`src/rtl/game_clock_ctrl.sv`:
```
// Scoreboard game clock sequencer: 1 s prescaler, quarter countdown,
// start/stop, quarter advance, end-of-quarter horn and game-over handling.
module game_clock_ctrl #(
  parameter int unsigned TICKS_PER_SEC = 50000000,
  parameter int unsigned QUARTER_MIN   = 15,
  parameter int unsigned NUM_QTRS      = 4,
  parameter int unsigned HORN_SEC      = 3
) (
  input  logic       clk,
  input  logic       rst,
  input  logic       start_stop,
  input  logic       next_qtr,
  output logic [6:0] minutes,
  output logic [5:0] seconds,
  output logic [2:0] quarter,
  output logic       running,
  output logic       horn,
  output logic       sec_tick,
  output logic [2:0] state
);

  localparam int unsigned PRESC_W = 32;
  localparam int unsigned HCNT_W  = 32;
  localparam logic [PRESC_W-1:0] PRESC_TC  = PRESC_W'(TICKS_PER_SEC - 1);
  localparam logic [HCNT_W-1:0]  HORN_LAST = HCNT_W'(HORN_SEC - 1);
  localparam logic [6:0]         QMIN      = 7'(QUARTER_MIN);
  localparam logic [2:0]         QLAST     = 3'(NUM_QTRS);

  typedef enum logic [2:0] {
    S_IDLE      = 3'd0,
    S_RUNNING   = 3'd1,
    S_PAUSED    = 3'd2,
    S_QTR_END   = 3'd3,
    S_GAME_OVER = 3'd4
  } state_e;

  state_e             state_q, state_d;
  logic [PRESC_W-1:0] presc_q, presc_d;
  logic [HCNT_W-1:0]  hcnt_q, hcnt_d;
  logic [6:0]         min_q, min_d;
  logic [5:0]         sec_q, sec_d;
  logic [2:0]         qtr_q, qtr_d;
  logic               running_q, running_d;
  logic               horn_q, horn_d;
  logic               tick_q, tick_d;

  logic               counting;
  logic               term;
  logic [6:0]         dec_min;
  logic [5:0]         dec_sec;
  logic               dec_zero;

  // Next-state, prescaler, countdown and horn logic
  always_comb begin
    state_d   = state_q;
    presc_d   = presc_q;
    hcnt_d    = hcnt_q;
    min_d     = min_q;
    sec_d     = sec_q;
    qtr_d     = qtr_q;
    horn_d    = horn_q;
    running_d = 1'b0;
    tick_d    = 1'b0;
    dec_min   = min_q;
    dec_sec   = sec_q;

    counting = (state_q == S_RUNNING) || (state_q == S_QTR_END);
    term     = counting && (presc_q == PRESC_TC);

    if (counting) begin
      presc_d = term ? '0 : presc_q + PRESC_W'(1);
    end
    tick_d = term;

    // One-second decrement, saturating at 0:00
    if (sec_q != 6'd0) begin
      dec_sec = sec_q - 6'd1;
    end else if (min_q != 7'd0) begin
      dec_min = min_q - 7'd1;
      dec_sec = 6'd59;
    end
    dec_zero = (dec_min == 7'd0) && (dec_sec == 6'd0);

    case (state_q)
      S_IDLE: begin
        if (start_stop) begin
          state_d = S_RUNNING;
          presc_d = '0;
        end
      end
      S_RUNNING: begin
        if (term) begin
          min_d = dec_min;
          sec_d = dec_sec;
        end
        if (term && dec_zero) begin
          state_d = S_QTR_END;
          horn_d  = 1'b1;
          hcnt_d  = '0;
          presc_d = '0;
        end else if (start_stop) begin
          state_d = S_PAUSED;
        end
      end
      S_PAUSED: begin
        if (start_stop) begin
          state_d = S_RUNNING;
        end
      end
      S_QTR_END: begin
        if (term && horn_q) begin
          if (hcnt_q >= HORN_LAST) begin
            horn_d = 1'b0;
          end else begin
            hcnt_d = hcnt_q + HCNT_W'(1);
          end
        end
        if (next_qtr) begin
          horn_d = 1'b0;
          if (qtr_q < QLAST) begin
            qtr_d   = qtr_q + 3'd1;
            min_d   = QMIN;
            sec_d   = 6'd0;
            state_d = S_IDLE;
          end else begin
            state_d = S_GAME_OVER;
          end
        end
      end
      S_GAME_OVER: begin
        horn_d = 1'b0;
      end
      default: begin
        state_d = S_IDLE;
      end
    endcase

    running_d = (state_d == S_RUNNING);
  end

  // State and output registers with synchronous reset
  always_ff @(posedge clk) begin
    if (rst) begin
      state_q   <= S_IDLE;
      presc_q   <= '0;
      hcnt_q    <= '0;
      min_q     <= QMIN;
      sec_q     <= 6'd0;
      qtr_q     <= 3'd1;
      running_q <= 1'b0;
      horn_q    <= 1'b0;
      tick_q    <= 1'b0;
    end else begin
      state_q   <= state_d;
      presc_q   <= presc_d;
      hcnt_q    <= hcnt_d;
      min_q     <= min_d;
      sec_q     <= sec_d;
      qtr_q     <= qtr_d;
      running_q <= running_d;
      horn_q    <= horn_d;
      tick_q    <= tick_d;
    end
  end

  assign minutes  = min_q;
  assign seconds  = sec_q;
  assign quarter  = qtr_q;
  assign running  = running_q;
  assign horn     = horn_q;
  assign sec_tick = tick_q;
  assign state    = state_q;

endmodule
```
`config.mk`:
```
export PLATFORM = ihp-sg13g2
export DESIGN_NAME = game_clock_ctrl
export DESIGN_NICKNAME = d
export VERILOG_FILES = /design/src/rtl/game_clock_ctrl.sv
export SDC_FILE = /design/constraint.sdc
export NUM_CORES = 1
export LEC_CHECK = 0
export BUFFER_PORTS_ARGS = -buffer_cell sg13g2_buf_4
export CAP_MARGIN = 20
export CORE_ASPECT_RATIO = 2
export CORE_UTILIZATION = 26
export CTS_CLUSTER_SIZE = 7
export DETAILED_ROUTE_END_ITERATION = 16
export GPL_TIMING_DRIVEN = 0
export PLACE_DENSITY_LB_ADDON = 0.15
export REMOVE_ABC_BUFFERS = 1
export SETUP_SLACK_MARGIN = 0.05
export SYNTH_ARGS = -nofsm -noshare
export SYNTH_HDL_FRONTEND = slang
export SYNTH_SLANG_ARGS = --single-unit
```
`constraint.sdc`:
```
create_clock -name clk -period 1.4 [get_ports clk]
set_input_delay 0.07 -clock clk [delete_from_list [all_inputs] [get_ports clk]]
set_output_delay 0.07 -clock clk [all_outputs]
set_load 0.01 [all_outputs]
```
---- Word-level counts from Yosys, hierarchy flattened ----
Index checks and enable logic that the tools add are counted.
storage, ports and cells
  bits of input ports ..................... 4
  register bits ........................... 86
  output and inout port bits .............. 22
operators by class
  equality and inequality tests ........... 14
  reduce and logical (&&, ||, !) cells .... 17
  $add $sub $neg .......................... 5
  muxes and demuxes ....................... 32
  magnitude comparators ................... 2
operator list
  kind                                                                      number
  32-bit 2-to-1 mux                                                         7
  32-bit one-hot mux with 2 select lines                                    2
  32-bit by 1-bit adder with 32-bit output (second input constant)          2
  7-bit 2-to-1 mux                                                          5
  32-bit by 26-bit == test with 1-bit output (second input constant)        1
  32-bit by 2-bit >= comparator with 1-bit output (second input constant)   1
  6-bit 2-to-1 mux                                                          5
  3-bit 2-to-1 mux                                                          5
  7-bit one-hot mux with 2 select lines                                     1
  3-bit one-hot mux with 4 select lines                                     1
  6-bit one-hot mux with 2 select lines                                     1
  4-bit AND reduction                                                       3
  7-bit zero test                                                           1
  7-bit nonzero test                                                        1
  7-bit by 1-bit subtractor with 7-bit output (second input constant)       1
  3-bit by 1-bit == test with 1-bit output (second input constant)          2
  3-bit by 2-bit == test with 1-bit output (second input constant)          2
  6-bit zero test                                                           1
  2-bit by 1-bit inequality test with 1-bit output (second input constant)  3
  2-bit inequality test (second input constant)                             3
  3-bit by 2-bit inequality test with 1-bit output (second input constant)  2
  6-bit nonzero test                                                        1
  6-bit by 1-bit subtractor with 6-bit output (second input constant)       1
  1-bit logical AND                                                         4
  11 further kinds                                                          14

---- Depth between registers and ports, before layout ----
Gate-level depths: netlist (run 1).
  depth in word-level cells ............... 9
  depth in mapped cells ................... 9
  gate-level depth less buffers ........... 6

---- Least setup slack after synthesis (run 1) ----
OpenSTA, ideal clock, no wires.
  path kind ............................... reg-to-reg
  start ................................... register presc_q[18]
  end ..................................... register hcnt_q[23]
  path buffers ............................ 3
  arrival time ............................ 1,397 ps
  cell stages (with the launch flop) ...... 10
  slack ................................... -113 ps
  path through ............................ dfrbpq_1 -> buf_8 -> or4_1 -> or4_1 -> buf_1 -> or2_1 -> nor4_2 -> a21oi_2 -> buf_4 -> and2_1
on the way
  cells in the longest elaborated chain, start to end .. 5
  elaborated cells between the ends (all ways) .. 7
  those cells by class .................... 3 x eq/ne; 4 x reduce/logical
ends and longest elaborated chain
  what                                                               RTL line  text
  start, declared                                                    38        logic [PRESC_W-1:0] presc_q, presc_d;
  start signal, assigned                                             155       presc_q <= presc_d;
  32-bit by 26-bit == test with 1-bit output (*)                     68        term = counting && (presc_q == PRESC_TC);
  1-bit logical AND (*)                                              68
  1-bit logical AND (on tied branches)                               111, 96
  2-bit by 1-bit inequality test with 1-bit output (no source line)  --
  4-bit AND reduction (no source line) (*)                           --
  end signal, assigned                                               156       hcnt_q <= hcnt_d;
  end, declared                                                      39        logic [HCNT_W-1:0] hcnt_q, hcnt_d;
Every way passes the cells marked *; elsewhere a longest branch is shown, timed or not.
A chain may end at the register's enable or synchronous reset.

---- Worst setup path after layout (run 1) ----
  start ................................... register state_q[2], in the netlist state[2]
  end ..................................... register hcnt_q[1]
on the way
  cells in the longest elaborated chain, start to end .. 6
  elaborated cells between the ends (all ways) .. 12
  those cells by class .................... 5 x eq/ne; 1 x mux; 6 x reduce/logical
ends and longest elaborated chain
  what                                                                                                         RTL line  text
  start, declared                                                                                              37        state_e state_q, state_d;
  start signal, assigned                                                                                       154       state_q <= state_d;
  3-bit by 1-bit == test with 1-bit output / 3-bit by 2-bit == test with 1-bit output (equally long branches)  67, 84
  1-bit logical OR                                                                                             67        counting = (state_q == S_RUNNING) || (state_q == S_QTR_END);
  1-bit logical AND                                                                                            68
  1-bit logical AND (on tied branches)                                                                         111, 96
  2-bit by 1-bit inequality test with 1-bit output (no source line)                                            --
  4-bit AND reduction (no source line)                                                                         --
Several ways; a longest one is shown, not always the timed one.

==> impl_metrics.yaml, run 1 <==
run_status:
  status: "finished, violations left"
  violations: "max-fanout violations, negative setup slack"
timing:
  fmax_mhz: 651
  finalHoldViolations: 0
  setup_ws_ns: -0.136
  setup_viol: 67
  rsz0062_at_grt: "yes"
  finalHoldWorstSlack_ns: 0.0648
  post-route-min-period_ns: 1.54
  fin_tns_setup_ns: -5.88
  finalMaxSlewViolations: 0
  drv_fanout: 1
  finalCritPeriodShare_pct: 110
  finClkSkew_ns: 0.00749
  slew_headroom_pct: 88.0
  worst_pin_slew_ns: 0.300
logic_synthesis:
  yosysSeqAreaShare_pct: 54.2
  avgSynthCellArea_um2: 17.5
  yosys_warnings: 1
  synthFlopType: "dfrbpq_1"
  synthCells: 445
  syn_area_um2: 7770
  ys_ff_latch: 86
  synth_cell_types: 32
clocking:
  cts.path.max_buffers: 2
  cts.sinks: 86
  clkTransAtPathRegs_ns: 0.03
  clock_latency_ns: 0.30
  clock-root-buffer: "buf_8"
  cts_tree: "done"
  numCtsBuffers: 17
  h-tree-depth: 4
drt:
  drc: 0
  wl_per_cell_um: 24.6
  avgViaCountPerCell: 5.63
  drtIter0Drc: 177
  dr_total_vias: 3652
  finalWirelength_mm: 16.0
  ant_nets: 0
  firstDrtPassIters: 4
floorplan:
  n_tap_cell: 0
  pin_count: 26
  die-area_um2: 43900
  core_um2: 29500
  num_rows: 64
  die_y_um: 279
  die_width_um: 157
  start_util_pct: 26.3
finish:
  final_area_um2: 10700
  area.growth.synth_to_final_pct: 37.2
  most-common-layout-cells: "tiehi (86), dfrbpq_1 (75), buf_1 (56), nor2_1 (38), and2_1 (37)"
  post_layout_nonfiller_instances: 649
  drive_gt1_share_pct: 23.0
  final_common_cell: "tiehi"
  antenna_cells: 0
  final_util_pct: 36.1
  final_nets: 645
worst_setup_path:
  crit_fanout: 3
  path_class: "register to register"
  cp-end-kind: "register"
  crit_required_ns: 1.56
  arrival_ns: 1.69
  critical_path.startpoint_type: "register"
  reg2reg_depth: 9
hold_path:
  holdPathStages: 4
  hold_path.class: "primary input to register"
pwr:
  peakVddDrop_mv: 9.06
  power_leakage_nw: 1230
  p_total_mw: 6.02
  power_density_nw_per_um2: 565
global_routing:
  grt_pass1_wl_mm: 24.8
  grt_max_degree: 17
  overflow: 0
  track_usage_pct: 5.13
  antenna_found_initial: 0
  grt_pass1_vias: 3641
place:
  place_area_um2: 8630
  post-dp-hpwl_mm: 11.3
  dp_cells: 546
  pre_cts_slack_ns: -0.774
  numPortBuffers: 25
  place.gp.congestion: 0.452
run:
  max_cap_violations: 0
==> layer usage <==
metal	track usage (%)	up-vias	wire length, um
Metal5	0	-	0
Metal3	5.92	99	5280
Metal4	0.342	0	761
Metal1	-	1915	-
Metal2	15.2	1638	9940
==> layout make-up <==
type,count,area [um^2]
fill,1903,18800
clock buffer,17,749
tie,86,624
multi-input combinational,310,3440
sequential,86,4230
timing repair buffer,123,1460
clock inverter,10,54.4
inverter,17,94.3
==> cell usage after synthesis (all sizes together), types with 3 or more instances <==
library cell | number | area, um^2
nand3b | 4 | 50.8
o21ai | 18 | 163
xor2 | 13 | 189
dfrbpq | 86 | 4210
and4 | 6 | 87.1
nand2 | 23 | 171
nor2 | 50 | 363
or3 | 8 | 102
a221oi | 3 | 43.5
or2 | 5 | 45.4
nand4 | 17 | 185
nor4 | 24 | 316
xnor2 | 21 | 305
nand3 | 16 | 145
or4 | 12 | 174
nor2b | 7 | 63.5
and2 | 37 | 336
nand2b | 7 | 63.5
inv | 17 | 92.5
buf | 31 | 276
a21oi | 17 | 160
nor3 | 16 | 145
==> critical path: stages (launching register included) <==
cell and delay [ns]:
dfrbpq_2 0.19, nand3b_1 0.17, buf_1 0.10, buf_2 0.09, or4_1 0.20, buf_2 0.10
nor4_2 0.16, buf_2 0.13, nand3_1 0.11, a221oi_1 0.15
==> power breakdown <==
part	internal, mW	switching, mW
Sequential	3.32	0.00465
Clock	1.73	0.812
Combinational	0.0648	0.0918
==> final timing paths <==
| check | startpoint | to | slack (ns) |
|---|---|---|---|
| worst max-delay path | state[2] | hcnt_q[1] | -0.14 |
| worst min register to register | hcnt_q[20] | hcnt_q[20] | 0.27 |
| worst max register to register | state[2] | hcnt_q[1] | -0.14 |
| worst min-delay path | start_stop | running | 0.06 |
==> flip-flops by register name (all words and copies together), names as in the netlist <==
register / cells
quarter: 3
hcnt_q: 32
running: 1
sec_tick: 1
presc_q: 32
minutes: 7
horn: 1
state: 3
seconds: 6
==> timing repair <==
| action | CTS | global route |
|---|---|---|
| endpoints found under the hold margin | 1 | 0 |
| pin swaps | 47 | 31 |
| resized for setup | 76 | 37 |
| setup buffers | 75 | 13 |
| hold buffers | 1 | 0 |
| setup endpoints to repair | 78 | 76 |
==> kinds of logic after synthesis <==
logic type | share of synthesized area (%)
other | 0.0934
XOR/XNOR | 6.35
buffers and inverters | 4.74
AO/OA/AOI/OAI | 5.32
AND/OR/NAND/NOR | 29.2
flip-flops | 54.2
No activity file was read; power rests on OpenSTA's default activity.
==> run 2: changes to the inputs <==
--- a/config.mk
+++ b/config.mk
@@ -14,3 +14,2 @@
 export GPL_TIMING_DRIVEN = 0
-export PLACE_DENSITY_LB_ADDON = 0.15
 export REMOVE_ABC_BUFFERS = 1
--- a/constraint.sdc
+++ b/constraint.sdc
@@ -3,2 +3,2 @@
 set_output_delay 0.07 -clock clk [all_outputs]
-set_load 0.01 [all_outputs]
+set_load 0.05 [all_outputs]
==> run 2 against run 1 <==
  * The flow finishes with violations (negative setup slack)
  * Combinational power grew 7%
  * Final cell count grew 1.1%
  * Sequential share of layout area shrank 0.092 points
  * Cell area grew 0.83%
  * Maximum frequency grew 2.4%
  * Critical path depth grew 1
  * Clock power is essentially flat
  * Critical endpoint is now hcnt_q[9]
  * Largest cell class unchanged
  * Largest power group unchanged
==> impl_metrics.yaml, run 2 (same netlist as run 1, synthesis figures left out) <==
worst_setup_path:
  arrival_ns: 1.66
  crit_required_ns: 1.57
  rrSetupSlack_ns: -0.1
  critical_path.startpoint_type: "register"
  crit_fanout: 8
  cp-end-kind: "register"
  reg2reg_depth: 10
  path_class: "register to register"
global_routing:
  grt_max_degree: 9
  overflow: 0
  grt_pass1_vias: 3530
  track_usage_pct: 4.68
  antenna_found_initial: 0
  grt_pass1_wl_mm: 23.4
drt:
  firstDrtPassIters: 5
  avgViaCountPerCell: 5.65
  finalWirelength_mm: 15.3
  wl_per_cell_um: 23.4
  drtIter0Drc: 220
  dr_total_vias: 3705
  ant_nets: 0
  drc: 0
floorplan:
  num_rows: 64
  pin_count: 26
  die_y_um: 279
  core_um2: 29500
  die-area_um2: 43900
  die_width_um: 157
  start_util_pct: 26.3
  n_tap_cell: 0
timing:
  setup_ws_ns: -0.0994
  fmax_mhz: 667
  finalCritPeriodShare_pct: 107
  rsz0062_at_grt: "yes"
  finalMaxSlewViolations: 0
  worst_pin_slew_ns: 0.250
  slew_headroom_pct: 90.0
  fin_tns_setup_ns: -4.14
  finClkSkew_ns: 0.00943
  drv_fanout: 0
  post-route-min-period_ns: 1.50
  setup_viol: 60
  finalHoldViolations: 0
place:
  place.gp.congestion: 0.450
  post-dp-hpwl_mm: 10.4
  dp_cells: 544
  numPortBuffers: 25
hold_path:
  hold_path.class: "primary input to register"
  holdPathStages: 3
finish:
  ff_latch_area_um2: 4260
  final_nets: 656
  final_util_pct: 36.4
  fillCellCount: 1884
  most-common-layout-cells: "tiehi (86), dfrbpq_1 (61), buf_1 (57), nor2_1 (38), and2_1 (36)"
  area.growth.synth_to_final_pct: 38.3
  post_layout_nonfiller_instances: 656
  final_common_cell: "tiehi"
  antenna_cells: 0
  drive_gt1_share_pct: 25.6
  multiInputGateArea_um2: 3420
pwr:
  peakVddDrop_mv: 9.29
  power_density_nw_per_um2: 561
  power_leakage_nw: 1230
clocking:
  clkTransAtPathRegs_ns: 0.03
  clock_latency_ns: 0.29
  cts_tree: "done"
  h-tree-depth: 4
  cts.sinks: 86
  clock-root-buffer: "buf_8"
  cts.path.max_buffers: 3
  numCtsBuffers: 25
run_status:
  status: "finished, violations left"
  violations: "negative setup slack"
run:
  max_cap_violations: 0
run 2: cell types whose count changed in the layout (fill, tap and decap cells not counted), sizes merged:
cell / delta
inv: -4
buf: +11
run 2: final timing paths:
check	startpoint	to
max	state[2]	hcnt_q[9]
max reg2reg	state[2]	hcnt_q[9]
min	rst	seconds[0]
min reg2reg	hcnt_q[15]	hcnt_q[15]
run 2: through the flow:
stage	instance area (um^2)	setup slack, ns	power [mW]	hold WS (ns)
3_3_place_gp	8470	-0.818	3.46	0.263
2_1_floorplan	8110	-0.390	3.42	0.123
4_1_cts	10200	-0.0564	6.03	0.0773
6_report	10700	-0.0994	6.03	0.0966
3_5_place_dp	8620	-0.573	3.47	0.265
5_1_grt	10700	-0.196	6.19	0.0917
run 2: per-layer routing:
layer | track usage (%) | wire, um | vias to the layer above
Metal2 | 14.2 | 9620 | 1637
Metal3 | 5.18 | 4710 | 131
Metal4 | 0.241 | 997 | 0
Metal5 | 0 | 0 | -
Metal1 | - | - | 1937
run 2: what timing repair did:
| item | in CTS | in global routing |
|---|---|---|
| hold endpoints to repair | 1 | 0 |
| hold buffers | 1 | 0 |
| pin swaps | 38 | 54 |
| resized for setup | 59 | 58 |
| setup endpoints to repair | 78 | 74 |
| setup buffers | 54 | 31 |
run 2: area by class of cell:
class                      instances  area share [%]
sequential                        86            39.6
multi-input combinational        310            31.9
clock buffer                      25            7.11
tie                               86            5.81
inverter                          17           0.861
clock inverter                     6           0.304
timing repair buffer             126            14.4
run 2: worst max-delay path, stage by stage (launching register included):
cell and delay, ns:
dfrbpq_2 0.19, nand3b_1 0.11, buf_4 0.10, nor4_2 0.16
nand3_1 0.17, nor4_2 0.15, buf_4 0.16, a21oi_2 0.08
buf_8 0.10, buf_16 0.08, and2_1 0.08
run 2: report_power, final:
group	switching [mW]	internal [mW]
sequential	0.00541	3.32
combinational	0.0998	0.0677
clock	0.808	1.73
==> run 3: changes to the inputs <==
- MAX_ROUTING_LAYER: unset -> Metal4
- clock period: 1.4 -> 1.77 ns (I/O delays scaled with it)
==> run 3 against run 2 <==
  * Combinational power fell by 42%
  * Register-to-register slack improved by 0.27 ns
  * Routed wire length fell by 11%
  * Clock power fell by 22%
  * Non-clock buffer count shrank 69
  * Global-route usage up 1.2 points
  * Via count is 8.0% lower
  * Maximum frequency decreased by 6.5%
  * Critical endpoint unchanged
  * Die area unchanged
  * The run now ends clean
  * Worst hold slack gained 0.013 ns
  * First-iteration DRC count increased by 6.8%
==> impl_metrics.yaml, run 3 (same netlist as run 1, synthesis figures left out) <==
finish:
  most-common-layout-cells: "tiehi (86), dfrbpq_1 (84), nor2_1 (49), and2_1 (37), buf_4 (31)"
  final_common_cell: "tiehi"
  final_nets: 587
  drive_gt1_share_pct: 13.5
  area.growth.synth_to_final_pct: 23.8
  antenna_cells: 0
  final_util_pct: 32.6
drt:
  drtIter0Drc: 235
  ant_nets: 0
  firstDrtPassIters: 4
  wl_per_cell_um: 23.3
  dr_total_vias: 3408
  avgViaCountPerCell: 5.81
  finalWirelength_mm: 13.7
  drc: 0
floorplan:
  start_util_pct: 26.3
  num_rows: 64
  core_um2: 29500
  die_width_um: 157
  die_y_um: 279
  n_tap_cell: 0
  die-area_um2: 43900
  pin_count: 26
clocking:
  clock-root-buffer: "buf_8"
  h-tree-depth: 4
  cts.sinks: 86
  numCtsBuffers: 25
  clock_latency_ns: 0.28
  cts.path.max_buffers: 3
  cts_tree: "done"
  clkTransAtPathRegs_ns: 0.03
timing:
  fmax_mhz: 623
  finalMaxSlewViolations: 0
  worst_pin_slew_ns: 0.322
  slew_headroom_pct: 87.2
  drv_fanout: 0
  finalCritPeriodShare_pct: 90.6
  finalHoldViolations: 0
  setup_viol: 0
  setup_ws_ns: 0.166
  rsz0062_at_grt: "no"
  finClkSkew_ns: 0.00703
  post-route-min-period_ns: 1.60
place:
  post-dp-hpwl_mm: 10.4
  pre_cts_slack_ns: -0.203
  place.gp.congestion: 0.552
  numPortBuffers: 25
worst_setup_path:
  crit_chain: "nand3b_1, buf_4, nor4_2, nand3_1, nor4_2, buf_4, a21oi_2, buf_1, buf_2, and2_1"
  arrival_ns: 1.77
  path_class: "register to register"
  crit_required_ns: 1.93
  crit_fanout: 8
  critical_path.startpoint_type: "register"
  cp-end-kind: "register"
  rrSetupSlack_ns: 0.17
  critPathSlowestCell: "dfrbpq_2"
  max_stage_delay_ns: 0.23
global_routing:
  grt_max_degree: 9
  grt_pass1_vias: 3340
  track_usage_pct: 5.92
  overflow: 0
  grt_pass1_wl_mm: 21.5
  antenna_found_initial: 0
pwr:
  p_total_mw: 4.72
  peakVddDrop_mv: 11.2
  power_density_nw_per_um2: 491
  power_leakage_nw: 1280
run_status:
  status: "complete, no violations"
hold_path:
  hold_path.class: "primary input to register"
run:
  max_cap_violations: 0
-- run 3: critical path, delay by kind of cell (launching register included) --
family | cells | cell delay, ns
DFF | 1 | 0.23
AOI/OAI and AO/OA | 1 | 0.05
and+or+nand+nor | 5 | 0.72
buffers and inverters | 4 | 0.49
-- run 3: report_power, final --
group          switching (mW)  internal, mW
Clock                   0.627          1.37
Combinational          0.0697        0.0279
Sequential            0.00480          2.62
-- run 3: final timing paths --
check	startpoint	cells past startpoint	to
max	state[2]	10	hcnt_q[9]
min	start_stop	4	state[1]
max reg2reg	state[2]	10	hcnt_q[9]
min reg2reg	hcnt_q[15]	1	hcnt_q[15]
-- run 3: per-layer routing --
metal	up-vias	share of wire (%)	global-route usage [%]	wire length, um
Metal1	1798	-	-	-
Metal2	1532	64	12.9	8800
Metal3	78	33	4.98	4460
Metal4	0	2.9	0.101	392
Metal5	-	0	-	0
-- run 3: stage by stage --
step                      hold slack [ns]  area, um^2  instances  TNS (ns)
after floorplan                     0.141        8110        499    -0.601
after global placement              0.263        8470        524    -16.26
after detailed placement            0.265        8620        544     -7.93
after CTS                          0.0958        9550        586         0
after global routing                0.112        9610        587         0
final                               0.110        9610        587         0
-- run 3: what timing repair did --
item | in CTS | in global routing
hold endpoints to repair | 1 | 0
gates resized for setup | 4 | 16
setup buffers | 10 | 1
setup endpoints to repair | 60 | 59
hold buffers | 1 | 0
pin swaps | 6 | 5
cloned | 0 | 0
-- run 3: final cells by class --
cell class                      instances  area [um^2]
Fill cell                            1947        19900
Multi-Input combinational cell        310         3220
Clock inverter                          6         32.7
Timing Repair Buffer                   57          660
Sequential cell                        86         4220
Inverter                               17         92.5
Clock buffer                           25          764
Tie cell                               86          624
